==> src/rtl/fetch_unit_if.sv <==
// Instruction-memory request/acknowledge bus between the fetch unit and imem.
// The fetch unit is the master; it holds the request until a one-cycle ack.
interface fetch_unit_if;
    logic        imem_req;
    logic [15:0] imem_addr;
    logic        imem_ack;
    logic [31:0] imem_rdata;

    modport master (
        output imem_req,
        output imem_addr,
        input  imem_ack,
        input  imem_rdata
    );

    modport slave (
        input  imem_req,
        input  imem_addr,
        output imem_ack,
        output imem_rdata
    );
endinterface

==> src/rtl/fetch_unit.sv <==
// SISC instruction-fetch stage: program counter, imem fetch FSM with timeout,
// instruction register and sticky timeout/halt status for the control FSM.
module fetch_unit #(
    parameter int TIMEOUT = 16
) (
    input  logic               clk,
    input  logic               rst_f,
    input  logic               pc_rst,
    input  logic               pc_write,
    input  logic               pc_sel,
    input  logic               br_sel,
    input  logic               ir_load,
    fetch_unit_if.master       mem,
    output logic [31:0]        ir,
    output logic [3:0]         opcode,
    output logic [3:0]         mm,
    output logic [15:0]        pc,
    output logic               fetch_busy,
    output logic               fetch_err,
    output logic               halted
);

    localparam logic [0:0] ST_IDLE = 1'b0;
    localparam logic [0:0] ST_WAIT = 1'b1;

    // TIMEOUT is limited to 2..255 so the last count fits in eight bits.
    localparam logic [7:0] CNT_LAST = 8'(TIMEOUT - 1);
    localparam logic [3:0] OP_HLT   = 4'hF;

    logic [0:0]  state_reg, state_next;
    logic [7:0]  cnt_reg, cnt_next;
    logic [15:0] pc_reg, pc_next;
    logic [15:0] addr_reg, addr_next;
    logic [31:0] ir_reg, ir_next;
    logic        err_reg, err_next;
    logic        halted_reg, halted_next;

    // Program counter update runs independently of the fetch FSM.
    always_comb begin
        pc_next = pc_reg;
        if (pc_rst) begin
            pc_next = 16'h0000;
        end else if (pc_write) begin
            if (!pc_sel)
                pc_next = pc_reg + 16'd1;
            else if (br_sel)
                pc_next = ir_reg[15:0];
            else
                pc_next = pc_reg + ir_reg[15:0];
        end
    end

    always_comb begin
        state_next  = state_reg;
        cnt_next    = cnt_reg;
        addr_next   = addr_reg;
        ir_next     = ir_reg;
        err_next    = err_reg;
        halted_next = halted_reg;
        case (state_reg)
            ST_IDLE: begin
                if (ir_load && !halted_reg && !pc_rst) begin
                    addr_next  = pc_reg;
                    cnt_next   = 8'd0;
                    state_next = ST_WAIT;
                end
            end
            ST_WAIT: begin
                // Abort beats ack, and ack beats timeout on the same edge.
                if (pc_rst) begin
                    state_next = ST_IDLE;
                end else if (mem.imem_ack) begin
                    ir_next    = mem.imem_rdata;
                    state_next = ST_IDLE;
                    if (mem.imem_rdata[31:28] == OP_HLT)
                        halted_next = 1'b1;
                end else if (cnt_reg == CNT_LAST) begin
                    ir_next    = 32'h0000_0000;
                    err_next   = 1'b1;
                    state_next = ST_IDLE;
                end else begin
                    cnt_next = cnt_reg + 8'd1;
                end
            end
            default: state_next = ST_IDLE;
        endcase
    end

    always_ff @(posedge clk or negedge rst_f) begin
        if (!rst_f) begin
            state_reg  <= ST_IDLE;
            cnt_reg    <= 8'd0;
            pc_reg     <= 16'h0000;
            addr_reg   <= 16'h0000;
            ir_reg     <= 32'h0000_0000;
            err_reg    <= 1'b0;
            halted_reg <= 1'b0;
        end else begin
            state_reg  <= state_next;
            cnt_reg    <= cnt_next;
            pc_reg     <= pc_next;
            addr_reg   <= addr_next;
            ir_reg     <= ir_next;
            err_reg    <= err_next;
            halted_reg <= halted_next;
        end
    end

    assign mem.imem_req  = (state_reg == ST_WAIT);
    assign mem.imem_addr = addr_reg;
    assign fetch_busy    = (state_reg == ST_WAIT);
    assign ir            = ir_reg;
    assign opcode        = ir_reg[31:28];
    assign mm            = ir_reg[27:24];
    assign pc            = pc_reg;
    assign fetch_err     = err_reg;
    assign halted        = halted_reg;

endmodule

==> src/flat_wrapper.sv <==
// flat-port wrapper written by rule: the top's interface ports become plain ports
module fetch_unit_flat 
#(
    parameter int TIMEOUT = 16
)
  (clk, rst_f, pc_rst, pc_write, pc_sel, br_sel, ir_load, ir, opcode, mm, pc, fetch_busy, fetch_err, halted, mem_imem_req, mem_imem_addr, mem_imem_ack, mem_imem_rdata);
  fetch_unit_if mem_i ();
  input  logic clk;
  input  logic rst_f;
  input  logic pc_rst;
  input  logic pc_write;
  input  logic pc_sel;
  input  logic br_sel;
  input  logic ir_load;
  output logic [31:0] ir;
  output logic [3:0] opcode;
  output logic [3:0] mm;
  output logic [15:0] pc;
  output logic fetch_busy;
  output logic fetch_err;
  output logic halted;
  output wire logic [$bits(mem_i.imem_req)-1:0] mem_imem_req;
  output wire logic [$bits(mem_i.imem_addr)-1:0] mem_imem_addr;
  input wire logic [$bits(mem_i.imem_ack)-1:0] mem_imem_ack;
  input wire logic [$bits(mem_i.imem_rdata)-1:0] mem_imem_rdata;
  assign mem_imem_req = mem_i.imem_req;
  assign mem_imem_addr = mem_i.imem_addr;
  assign mem_i.imem_ack = mem_imem_ack;
  assign mem_i.imem_rdata = mem_imem_rdata;
  fetch_unit #(.TIMEOUT(TIMEOUT)) u_core (.clk(clk), .rst_f(rst_f), .pc_rst(pc_rst), .pc_write(pc_write), .pc_sel(pc_sel), .br_sel(br_sel), .ir_load(ir_load), .mem(mem_i), .ir(ir), .opcode(opcode), .mm(mm), .pc(pc), .fetch_busy(fetch_busy), .fetch_err(fetch_err), .halted(halted));
endmodule
==> config.mk <==
export PLATFORM = asap7
export DESIGN_NAME = fetch_unit_flat
export DESIGN_NICKNAME = d
export VERILOG_FILES = /design/src/rtl/fetch_unit_if.sv /design/src/rtl/fetch_unit.sv /design/src/flat_wrapper.sv
export SDC_FILE = /design/constraint.sdc
export NUM_CORES = 1
export LEC_CHECK = 0
export ABC_AREA = 1
export BUFFER_PORTS_ARGS = -buffer_cell BUFx2_ASAP7_75t_R
export CAP_MARGIN = 20
export CORE_MARGIN = 1
export CORE_UTILIZATION = 60
export CORNER = TC
export CTS_BUF_LIST = BUFx4_ASAP7_75t_R BUFx8_ASAP7_75t_R BUFx16f_ASAP7_75t_R
export DETAILED_ROUTE_END_ITERATION = 8
export PLACE_DENSITY = 0.95
export SLEW_MARGIN = 25
export SYNTH_ARGS = -nofsm -noshare
export SYNTH_HDL_FRONTEND = slang
export SYNTH_SLANG_ARGS = --single-unit
==> constraint.sdc <==
# times in ps, capacitances in fF
create_clock -name clk -period 470 [get_ports clk]
set_input_delay 94 -clock clk [delete_from_list [all_inputs] [get_ports clk]]
set_output_delay 94 -clock clk [all_outputs]
set_load 2 [all_outputs]
==> results.yml, run 1 <==
outcome:
  status: "completed"
power_and_ir_drop:
  cellLeakagePower_nw: 63.90
  p_total_mw: 0.4989
  vdd.ir_drop.worst_v: 0.002364
  power-per-cell-area_nw_per_um2: 5482
routing:
  dr.pass1.iters: 3
  postRouteWirelength_mm: 1.538
  route.m4.wl_um: 188
  route.layer.m2.wl_um: 526
  antenna_violating_nets_post_route: 0
  route.detailed.drc: 0
  post_drt_via_cell_ratio: 6.445
  vias: 5575
  detailedRoute.firstIterationViolations: 129
  m3_layer_wire_length_in_the_routed_design_um: 761
  drt-wirelength-per-cell_um: 1.778
critical_path:
  critical_path_arrival_ps: 402
  regToRegStartpoint: "u_core.cnt_reg[0]"
  critical_path_class: "flop to flop"
  crit_fanout: 32
  start_kind: "flop"
  setup.worst_path.start: "u_core.cnt_reg[0]"
  worstSetupEndpointType: "flop"
  crit_required_ps: 526
  rr_endpoint: "u_core.ir[1]"
  rrSetupSlack_ps: 123
  reg2regPathDepth: 8
final_layout:
  layout-area-overhead-vs-synth_pct: 14.87
  commonest_cells_after_routing_fill_and_taps_aside: "131 x INVx1_ASAP7_75t_R, 115 x BUFx2_ASAP7_75t_R, 75 x DFFASRHQNx1_ASAP7_75t_R, 75 x TIEHIx1_ASAP7_75t_R, 56 x NOR2x1_ASAP7_75t_R"
  regArea_sq_um: 28.43
  post_layout_nonfiller_instances: 865
  finalCoreUtilization_pct: 70.10
  filler_cell_count: 643
  layout_commonest_cell: "INVx1_ASAP7_75t_R"
  number_of_flip_flops_under_the_largest_register_name: 32
  drive_above_1_share_pct: 30.09
  multi_input_comb_area_sq_um: 39.69
  final_cell_area_sq_um: 91.01
  antenna_cells_inserted: 0
  final_net_count: 817
clock_tree:
  clock_tree_from_tritoncts: "done"
  clock_tree.htree_level_count: 3
  ctsRootBufferMaster: "BUFx4_ASAP7_75t_R"
  number_of_resized_instances_in_the_post_cts_repair_step: 0
  postCtsHoldBufs: 0
  max_root_sink_buffers: 2
  cts_buffers: 9
  cts.sink_count: 75
  cts.reportedPaths.clkPinSlew_ps: 24
  postCtsSetupBuffers: 0
  clkLatencyLatePin_ps: 65
die:
  design.die.area_sq_um: 182.0
  floorplan.io_pins: 116
  fp-row-count: 42
  placeable_core_region_sq_um: 129.8
  floorplan.initialDensity_pct: 61.03
  chipWidth_um: 13.49
  die_height_um: 13.49
hold_path:
  hold_path.class: "input port to flop"
  min_delay_src: "mem_imem_rdata[9]"
  min_to: "u_core.ir[9]"
  hold-path-cell-count: 3
placement:
  placedInstanceArea_sq_um: 89.40
  dpl.cell_count: 849
  routabilityCongestion: 0.6214
  post-place-ws_ps: 126.7
  detailed_place_hpwl_mm: 1.287
  portBuffers: 115
job:
  max-cap-violations: 0
synthesis:
  synthesis.area_per_instance_sq_um: 0.1288
  ys.flop_type: "DFFASRHQNx1_ASAP7_75t_R"
  ys_ff_latch: 75
  netlist_instances: 615
  synth.yosys.seq_area_share_pct: 35.89
  synth.lib_cells_used.distinct: 44
  synth_warnings: 1
  synth-async-reset-ratio_pct: 100.0
  syn_area_sq_um: 79.23
timing:
  finalSetupTns_ps: 0
  rsz0062_at_grt: "false"
  worst_clock_skew_ps: 4.375
  maxSlewHeadroom_pct: 40.44
  timing.final.crit_period_ps: 346.5
  tightest_slew_ps: 190.6
  hold_slack_ps: 44.39
  final_critical_path_setup_slack_ps: 123.5
  min_period_over_period_pct: 73.73
  hold_violations: 0
  final_max_slew_viol_count: 0
  finalSetupViolCount: 0
  achievable-frequency_ghz: 2.886
grt:
  grt_first_pass_wirelength_mm: 2.510
  grt_max_degree: 40
  groute.usage.overall_pct: 10.75
  grt_pass1_vias: 5322
  overflow: 0
-- area by class of cell --
type / count / area share (%)
clock buffers: 12 / 1.426
tie cells: 75 / 3.605
repair buffers: 120 / 9.756
clock inverters: 4 / 0.3364
well taps: 84 / 2.691
multi-input cells: 350 / 43.61
inverters: 145 / 7.337
flip-flops and latches: 75 / 31.24
-- layer usage --
layer  part of all wire (%)  global-route usage [%]
M6                        0                       0
M7                        0                       0
M4                       12                   3.842
M3                       49                   21.84
M2                       34                   23.42
M5                      4.0                   3.670
-- logic make-up (layout without fill, tap and decap cells) --
| kind of cell | Yosys count | after routing | share of synthesized area (%) |
|---|---|---|---|
| other | 1 | 75 | 0.05521 |
| XOR/XNOR | 26 | 26 | 5.355 |
| AND/OR/NAND/NOR | 163 | 163 | 20.59 |
| buffers and inverters | 189 | 281 | 13.97 |
| AO/OA/AOI/OAI | 159 | 159 | 23.72 |
| flip-flops | 75 | 75 | 35.89 |
| adder cells (fa/ha/maj) | 2 | 2 | 0.4233 |
-- critical path: stages (launching register included) --
cell                     delay, ps
DFFASRHQNx1_ASAP7_75t_R         84
NOR2x2_ASAP7_75t_R              22
AND2x4_ASAP7_75t_R              25
NAND2x2_ASAP7_75t_R             14
NOR2x2_ASAP7_75t_R              13
AND4x2_ASAP7_75t_R              40
OAI21x1_ASAP7_75t_R             14
INVx2_ASAP7_75t_R               82
OAI22x1_ASAP7_75t_R             33
-- report_power, final --
group	switching [mW]	internal, mW	total [mW]	leakage (nW)
Combinational	0.114	0.0792	0.194	49.0
Clock	0.0656	0.0524	0.118	1.88
Sequential	0.0256	0.162	0.187	13.0
Total	0.206	0.293	0.499	63.9
-- synth_stat cells, types with 2 or more instances --
| master | instances | area (sq um) |
|---|---|---|
| AND2x2_ASAP7_75t_R | 10 | 0.8748 |
| AND2x4_ASAP7_75t_R | 2 | 0.2916 |
| AND3x1_ASAP7_75t_R | 5 | 0.4374 |
| AO21x1_ASAP7_75t_R | 26 | 2.274 |
| AO221x1_ASAP7_75t_R | 2 | 0.2916 |
| AO22x1_ASAP7_75t_R | 3 | 0.3937 |
| AO32x1_ASAP7_75t_R | 4 | 0.4666 |
| AOI21x1_ASAP7_75t_R | 39 | 4.549 |
| BUFx2_ASAP7_75t_R | 23 | 1.677 |
| BUFx3_ASAP7_75t_R | 7 | 0.6124 |
| BUFx4f_ASAP7_75t_R | 2 | 0.2333 |
| BUFx6f_ASAP7_75t_R | 11 | 1.604 |
| DFFASRHQNx1_ASAP7_75t_R | 75 | 28.43 |
| INVx1_ASAP7_75t_R | 131 | 5.730 |
| INVx2_ASAP7_75t_R | 11 | 0.6415 |
| NAND2x1_ASAP7_75t_R | 50 | 4.374 |
| NAND2x2_ASAP7_75t_R | 10 | 1.458 |
| NAND3x1_ASAP7_75t_R | 2 | 0.3208 |
| NOR2x1_ASAP7_75t_R | 56 | 4.899 |
| NOR2x2_ASAP7_75t_R | 14 | 2.041 |
| OA21x2_ASAP7_75t_R | 19 | 1.939 |
| OAI21x1_ASAP7_75t_R | 26 | 3.033 |
| OAI22x1_ASAP7_75t_R | 37 | 5.395 |
| OR2x2_ASAP7_75t_R | 5 | 0.4374 |
| OR4x1_ASAP7_75t_R | 4 | 0.4082 |
| XNOR2x1_ASAP7_75t_R | 4 | 0.6998 |
| XNOR2x2_ASAP7_75t_R | 3 | 0.4811 |
| XOR2x2_ASAP7_75t_R | 18 | 2.887 |
-- worst max path at each step --
stage                               end  slack, ps  cells after the start
after CTS                  u_core.ir[1]        125                      8
after detailed placement   u_core.ir[1]        127                      8
after floorplan           u_core.pc[14]        142                     11
after global routing       u_core.ir[1]        109                      8
final                      u_core.ir[1]        123                      8
after global placement     u_core.pc[7]        130                     10
Note: power is estimated with default switching activity, not from simulation.
==> inputs of run 2 (changes only) <==
--- a/config.mk
+++ b/config.mk
@@ -9,11 +9,11 @@
 export BUFFER_PORTS_ARGS = -buffer_cell BUFx2_ASAP7_75t_R
 export CAP_MARGIN = 20
 export CORE_MARGIN = 1
-export CORE_UTILIZATION = 60
+export CORE_UTILIZATION = 57
 export CORNER = TC
 export CTS_BUF_LIST = BUFx4_ASAP7_75t_R BUFx8_ASAP7_75t_R BUFx16f_ASAP7_75t_R
 export DETAILED_ROUTE_END_ITERATION = 8
-export PLACE_DENSITY = 0.95
+export PLACE_DENSITY = 0.93
 export SLEW_MARGIN = 25
 export SYNTH_ARGS = -nofsm -noshare
 export SYNTH_HDL_FRONTEND = slang
==> constraint.sdc (replaced) <==
# times in ps, capacitances in fF
create_clock -name clk -period 329 [get_ports clk]
set_input_delay 65.8 -clock clk [delete_from_list [all_inputs] [get_ports clk]]
set_output_delay 65.8 -clock clk [all_outputs]
set_load 2 [all_outputs]
==> results.yml, run 2 (synthesis results as in run 1) <==
final_layout:
  antenna_cells_inserted: 0
  final_net_count: 839
  final_cell_area_sq_um: 93.21
  filler_cell_count: 704
  layout_commonest_cell: "INVx1_ASAP7_75t_R"
  number_of_flip_flops_under_the_largest_register_name: 32
  commonest_cells_after_routing_fill_and_taps_aside: "131 x INVx1_ASAP7_75t_R, 115 x BUFx2_ASAP7_75t_R, 75 x DFFASRHQNx1_ASAP7_75t_R, 75 x TIEHIx1_ASAP7_75t_R, 56 x NOR2x1_ASAP7_75t_R"
  layout-area-overhead-vs-synth_pct: 17.65
  post_layout_nonfiller_instances: 889
  finalCoreUtilization_pct: 68.51
  drive_above_1_share_pct: 32.00
critical_path:
  worstSetupEndpointType: "flop"
  rrSetupSlack_ps: 19
  crit_fanout: 8
  rr_endpoint: "u_core.pc[15]"
  regToRegStartpoint: "u_core.pc[6]"
  critical_path_class: "flop to flop"
  reg2regPathDepth: 10
  critical_path_arrival_ps: 353
  critical_path_capture_point: "u_core.pc[15]"
  start_kind: "flop"
  crit_required_ps: 373
  setup.worst_path.start: "u_core.pc[6]"
clock_tree:
  clock_tree.htree_level_count: 3
  cts.reportedPaths.clkPinSlew_ps: 26
  clock_tree_from_tritoncts: "done"
  postCtsSetupBuffers: 0
  postCtsHoldBufs: 0
  number_of_resized_instances_in_the_post_cts_repair_step: 0
  cts_buffers: 9
  max_root_sink_buffers: 2
  cts.sink_count: 75
  ctsRootBufferMaster: "BUFx4_ASAP7_75t_R"
  clkLatencyLatePin_ps: 65
timing:
  final_max_slew_viol_count: 0
  hold_slack_ps: 15.30
  rsz0062_at_grt: "false"
  finalSetupTns_ps: 0
  hold_violations: 0
  worst_clock_skew_ps: 4.422
  maxSlewHeadroom_pct: 55.29
  achievable-frequency_ghz: 3.230
  finalSetupViolCount: 0
  timing.final.crit_period_ps: 309.6
  tightest_slew_ps: 143.1
  final_critical_path_setup_slack_ps: 19.43
  min_period_over_period_pct: 94.09
routing:
  route.detailed.drc: 0
  post_drt_via_cell_ratio: 6.334
  vias: 5631
  detailedRoute.firstIterationViolations: 109
  drt-wirelength-per-cell_um: 1.759
  dr.pass1.iters: 3
  postRouteWirelength_mm: 1.564
  antenna_violating_nets_post_route: 0
power_and_ir_drop:
  reported_net_switching_power_mw: 0.3022
  pwr-share-seq_pct: 35.3
  cellLeakagePower_nw: 67.53
  intPower_mw: 0.4286
  power.switching_fraction_pct: 41.34
  power.share.combinational_pct: 40.2
  p_total_mw: 0.7309
  share_clk_of_total_power_pct: 24.5
  power-per-cell-area_nw_per_um2: 7841
  vdd.ir_drop.worst_v: 0.003688
outcome:
  status: "completed"
grt:
  grt_max_degree: 36
  groute.usage.overall_pct: 10.36
  grt_pass1_vias: 5425
  grt_first_pass_wirelength_mm: 2.566
  overflow: 0
die:
  floorplan.initialDensity_pct: 58.24
  placeable_core_region_sq_um: 136.0
  die_height_um: 13.79
  design.die.area_sq_um: 190.1
  fp-row-count: 43
  chipWidth_um: 13.79
  floorplan.io_pins: 116
job:
  max-cap-violations: 0
hold_path:
  min_delay_src: "mem_imem_rdata[3]"
  hold_path.class: "input port to flop"
placement:
  routabilityCongestion: 0.5799
  post-place-ws_ps: 24.77
  detailed_place_hpwl_mm: 1.274
  dpl.cell_count: 873
  portBuffers: 115
  placedInstanceArea_sq_um: 91.50
[run 2: final cells by class]
class / count / area [sq um] / area share (%)
sequential: 75 / 28.43 / 30.50
multi-input combinational: 350 / 39.69 / 42.58
inverter: 145 / 6.678 / 7.164
tap: 86 / 2.508 / 2.690
tie: 75 / 3.281 / 3.519
clock buffer: 11 / 1.268 / 1.361
clock inverter: 5 / 0.4374 / 0.4693
timing repair buffer: 142 / 10.92 / 11.72
[run 2: power groups by stage]
| stage | combinational (mW) | clock, mW | sequential [mW] |
|---|---|---|---|
| after floorplan | 0.247 | 0 | 0.255 |
| after global placement | 0.290 | 0 | 0.263 |
| after detailed placement | 0.293 | 0 | 0.264 |
| after CTS | 0.294 | 0.181 | 0.258 |
| after global routing | 0.309 | 0.190 | 0.260 |
| final | 0.294 | 0.179 | 0.258 |
[run 2: worst max-delay path, cell delays in order, from the launching register on]
cell and delay [ps]:
DFFASRHQNx1_ASAP7_75t_R 95, XOR2x2_ASAP7_75t_R 50, NAND2x1_ASAP7_75t_R 19, NOR2x1_ASAP7_75t_R 17, AOI21x1_ASAP7_75t_R 21, INVx2_ASAP7_75t_R 18, AOI21x1_ASAP7_75t_R 21, INVx2_ASAP7_75t_R 10
NAND2x1_ASAP7_75t_R 12, AOI21x1_ASAP7_75t_R 13, OAI21x1_ASAP7_75t_R 12
[run 2: layer usage]
layer	vias up	global-route usage [%]	wire length [um]
M7	-	0	0
M6	0	0	0
M5	0	3.372	59
M4	70	3.480	201
M3	358	20.25	754
M2	3027	23.78	548
M1	2176	-	-
[run 2: worst min path at each step]
stage | to | slack [ps] | cells past startpoint
2_1_floorplan | u_core.cnt_reg[0] | 45 | 0
4_1_cts | u_core.ir[22] | 13 | 3
6_report | u_core.ir[3] | 15 | 3
3_5_place_dp | u_core.halted | 56 | 1
3_3_place_gp | u_core.ir[17] | 55 | 1
5_1_grt | u_core.ir[0] | 12 | 3
==> inputs of run 3 (changes only) <==
--- a/config.mk
+++ b/config.mk
@@ -5,15 +5,13 @@
 export SDC_FILE = /design/constraint.sdc
 export NUM_CORES = 1
 export LEC_CHECK = 0
-export ABC_AREA = 1
 export BUFFER_PORTS_ARGS = -buffer_cell BUFx2_ASAP7_75t_R
 export CAP_MARGIN = 20
-export CORE_MARGIN = 1
-export CORE_UTILIZATION = 57
+export CORE_UTILIZATION = 56
 export CORNER = TC
 export CTS_BUF_LIST = BUFx4_ASAP7_75t_R BUFx8_ASAP7_75t_R BUFx16f_ASAP7_75t_R
 export DETAILED_ROUTE_END_ITERATION = 8
-export PLACE_DENSITY = 0.93
+export PLACE_DENSITY = 0.92
 export SLEW_MARGIN = 25
 export SYNTH_ARGS = -nofsm -noshare
 export SYNTH_HDL_FRONTEND = slang
==> results.yml, run 3 <==
timing:
  finalSetupViolCount: 10
  hold_slack_ps: 17.50
  final_critical_path_setup_slack_ps: -72.69
  final_max_slew_viol_count: 0
  maxSlewHeadroom_pct: 44.96
  timing.final.crit_period_ps: 401.7
  hold_violations: 0
  worst_clock_skew_ps: 4.068
  tightest_slew_ps: 176.1
  achievable-frequency_ghz: 2.489
  min_period_over_period_pct: 122.1
  rsz0062_at_grt: "true"
power_and_ir_drop:
  power.share.combinational_pct: 48.3
  share_clk_of_total_power_pct: 18.7
  p_total_mw: 0.9589
  cellLeakagePower_nw: 70.34
  vdd.ir_drop.worst_v: 0.003922
  reported_net_switching_power_mw: 0.3683
  pwr-share-seq_pct: 33.0
  power-per-cell-area_nw_per_um2: 10450
  power.switching_fraction_pct: 38.41
  intPower_mw: 0.5905
routing:
  route.detailed.drc: 0
  postRouteWirelength_mm: 1.770
  dr.pass1.iters: 5
  drt-wirelength-per-cell_um: 2.070
  post_drt_via_cell_ratio: 7.227
  detailedRoute.firstIterationViolations: 137
  vias: 6179
  antenna_violating_nets_post_route: 0
synthesis:
  synth.lib_cells_used.distinct: 35
  syn_area_sq_um: 72.54
  synth-async-reset-ratio_pct: 100.0
  netlist_instances: 543
  synth.top_cells.by_area: "DFFASRHQNx1_ASAP7_75t_R 39%, AO32x1_ASAP7_75t_R 5.8%, INVx1_ASAP7_75t_R 5.0%"
  synthesis.area_per_instance_sq_um: 0.1336
  synth_most_common_cell: "INVx1_ASAP7_75t_R"
  yosysTopAreaCell: "DFFASRHQNx1_ASAP7_75t_R"
  synth_warnings: 1
  synth.yosys.seq_area_share_pct: 39.20
  ys_ff_latch: 75
  synth_common_cells: "83 x INVx1_ASAP7_75t_R, 75 x DFFASRHQNx1_ASAP7_75t_R, 49 x BUFx2_ASAP7_75t_R"
  ys.flop_type: "DFFASRHQNx1_ASAP7_75t_R"
  yosys.area.top_type_share_pct: 39.20
die:
  placeable_core_region_sq_um: 125.5
  floorplan.initialDensity_pct: 57.78
  design.die.area_sq_um: 179.1
  die_height_um: 13.38
  floorplan.io_pins: 116
  chipWidth_um: 13.38
  fp-row-count: 41
critical_path:
  reg2regPathDepth: 10
  crit_fanout: 3
  rrSetupSlack_ps: -73
  rr_endpoint: "u_core.pc[14]"
  worstSetupEndpointType: "flop"
  max_stage_delay_ps: 70
  critical_path_class: "flop to flop"
  critical_path_arrival_ps: 449
  crit_required_ps: 376
  start_kind: "flop"
  setup.worst_path.start: "u_core.pc[0]"
  cp_cell_sequence: "NOR2x1 > FAx1 > MAJx2 > OA221x2 > OR5x1 > OA211x2 > OR3x1 > AND5x1 > OR4x1 > OAI21x1"
  critPathSlowestCell: "DFFASRHQNx1_ASAP7_75t_R"
  regToRegStartpoint: "u_core.pc[0]"
outcome:
  status: "finished, violations left"
  failed_checks: "negative setup slack"
grt:
  peak_usage_layer_in_the_global_routing_report: "M2"
  grt_pass1_vias: 5717
  grt_max_degree: 76
  grt_first_pass_wirelength_mm: 2.753
  groute.usage.overall_pct: 12.01
  grt.m2_usage_pct: 25.90
  grtUsagem3_pct: 24.73
  overflow: 0
  gr-usage-m4_pct: 4.347
placement:
  detailed_place_hpwl_mm: 1.342
  portBuffers: 115
  routabilityCongestion: 0.6189
clock_tree:
  ctsRootBufferMaster: "BUFx4_ASAP7_75t_R"
  clock_tree.htree_level_count: 3
  cts.sink_count: 75
  cts.reportedPaths.clkPinSlew_ps: 25
  clock_tree_from_tritoncts: "done"
  cts_buffers: 9
  max_root_sink_buffers: 2
  clkLatencyLatePin_ps: 65
final_layout:
  layout-area-overhead-vs-synth_pct: 26.45
  commonest_cells_after_routing_fill_and_taps_aside: "115 x BUFx2_ASAP7_75t_R, 81 x INVx1_ASAP7_75t_R, 75 x DFFASRHQNx1_ASAP7_75t_R, 75 x TIEHIx1_ASAP7_75t_R, 71 x BUFx3_ASAP7_75t_R"
  multi_input_comb_area_sq_um: 36.67
  drive_above_1_share_pct: 43.60
  filler_cell_count: 590
  regArea_sq_um: 28.43
  number_of_flip_flops_under_the_largest_register_name: 32
  antenna_cells_inserted: 0
  final_net_count: 809
  layout_commonest_cell: "BUFx2_ASAP7_75t_R"
job:
  max-cap-violations: 0
hold_path:
  hold_path.class: "input port to async pin"
[run 3: cell count changes after synthesis, sizes merged, moves of 19 or more]
cell / previous run / this run
NOR2: 70 / 12
AO32: 4 / 36
OR3: 1 / 20
NAND2: 60 / 39
AOI21: 39 / 5
INV: 145 / 83
OAI22: 37 / 4
[run 3: worst max-delay path, delay by kind of cell (launching register included)]
family / cells / cell delay (ps)
compound gates: 3 / 86
flops: 1 / 70
simple gates: 5 / 167
fa+ha+maj: 2 / 60
[run 3: repair_timing]
item / in CTS / in global routing
endpoints found under the hold margin: 0 / 0
pin swaps: 8 / 13
endpoints found under the setup margin: 9 / 10
setup buffers: 5 / 5
gates resized for setup: 5 / 3
hold buffers: 0 / 0
[run 3: layout make-up]
| class | count | share of cell area (%) |
|---|---|---|
| flip-flops and latches | 75 | 31.00 |
| repair buffers | 192 | 16.96 |
| multi-input cells | 332 | 39.98 |
| tie cells | 75 | 3.577 |
| clock buffers | 11 | 1.383 |
| clock inverters | 5 | 0.4769 |
| well taps | 82 | 2.607 |
| inverters | 83 | 4.022 |
[run 3: power by group through the flow]
stage                     sequential [mW]  clock (mW)  combinational (mW)
final                               0.317       0.179               0.463
after global routing                0.320       0.188               0.482
after CTS                           0.316       0.179               0.456
after detailed placement            0.323           0               0.448
after global placement              0.322           0               0.440
after floorplan                     0.317           0               0.312
[run 3: how the worst max path moves through the flow]
stage                     to  slack (ps)
4_1_cts        u_core.pc[14]         -68
3_5_place_dp   u_core.pc[14]         -72
2_1_floorplan  u_core.pc[14]         -87
6_report       u_core.pc[14]         -73
3_3_place_gp   u_core.pc[14]         -65
5_1_grt        u_core.pc[14]         -80
[run 3: cell families (layout without fill, tap and decap cells)]
group	Yosys count	count (layout)	synth area share, %
simple gates	143	143	18.25
fa+ha+maj	12	12	2.271
other cells	1	75	0.06030
buf+inv	135	291	10.45
flops	75	75	39.20
xor+xnor	31	31	6.854
compound gates	146	146	22.91
[run 3: stage by stage]
| step | cells | setup TNS [ps] | instance area (sq um) | worst slack (ps) | utilization, % |
|---|---|---|---|---|---|
| 4_1_cts | 851 | -336.4 | 91.17 | -67.85 | 72.62 |
| 2_1_floorplan | 617 | -357.1 | 75.90 | -87.32 | - |
| 3_5_place_dp | 830 | -365.6 | 88.84 | -72.17 | 70.77 |
| 3_3_place_gp | 830 | -324.6 | 88.84 | -65.29 | 70.77 |
| 5_1_grt | 855 | -442.7 | 91.72 | -79.65 | 73.07 |
| 6_report | 855 | -373.6 | 91.72 | -72.69 | 73.07 |
[run 3: metal layers]
layer | up-vias | routed length, um
M7 | - | 0
M1 | 2225 | -
M4 | 78 | 256
M5 | 0 | 65
M2 | 3279 | 558
M3 | 597 | 889
M6 | 0 | 0
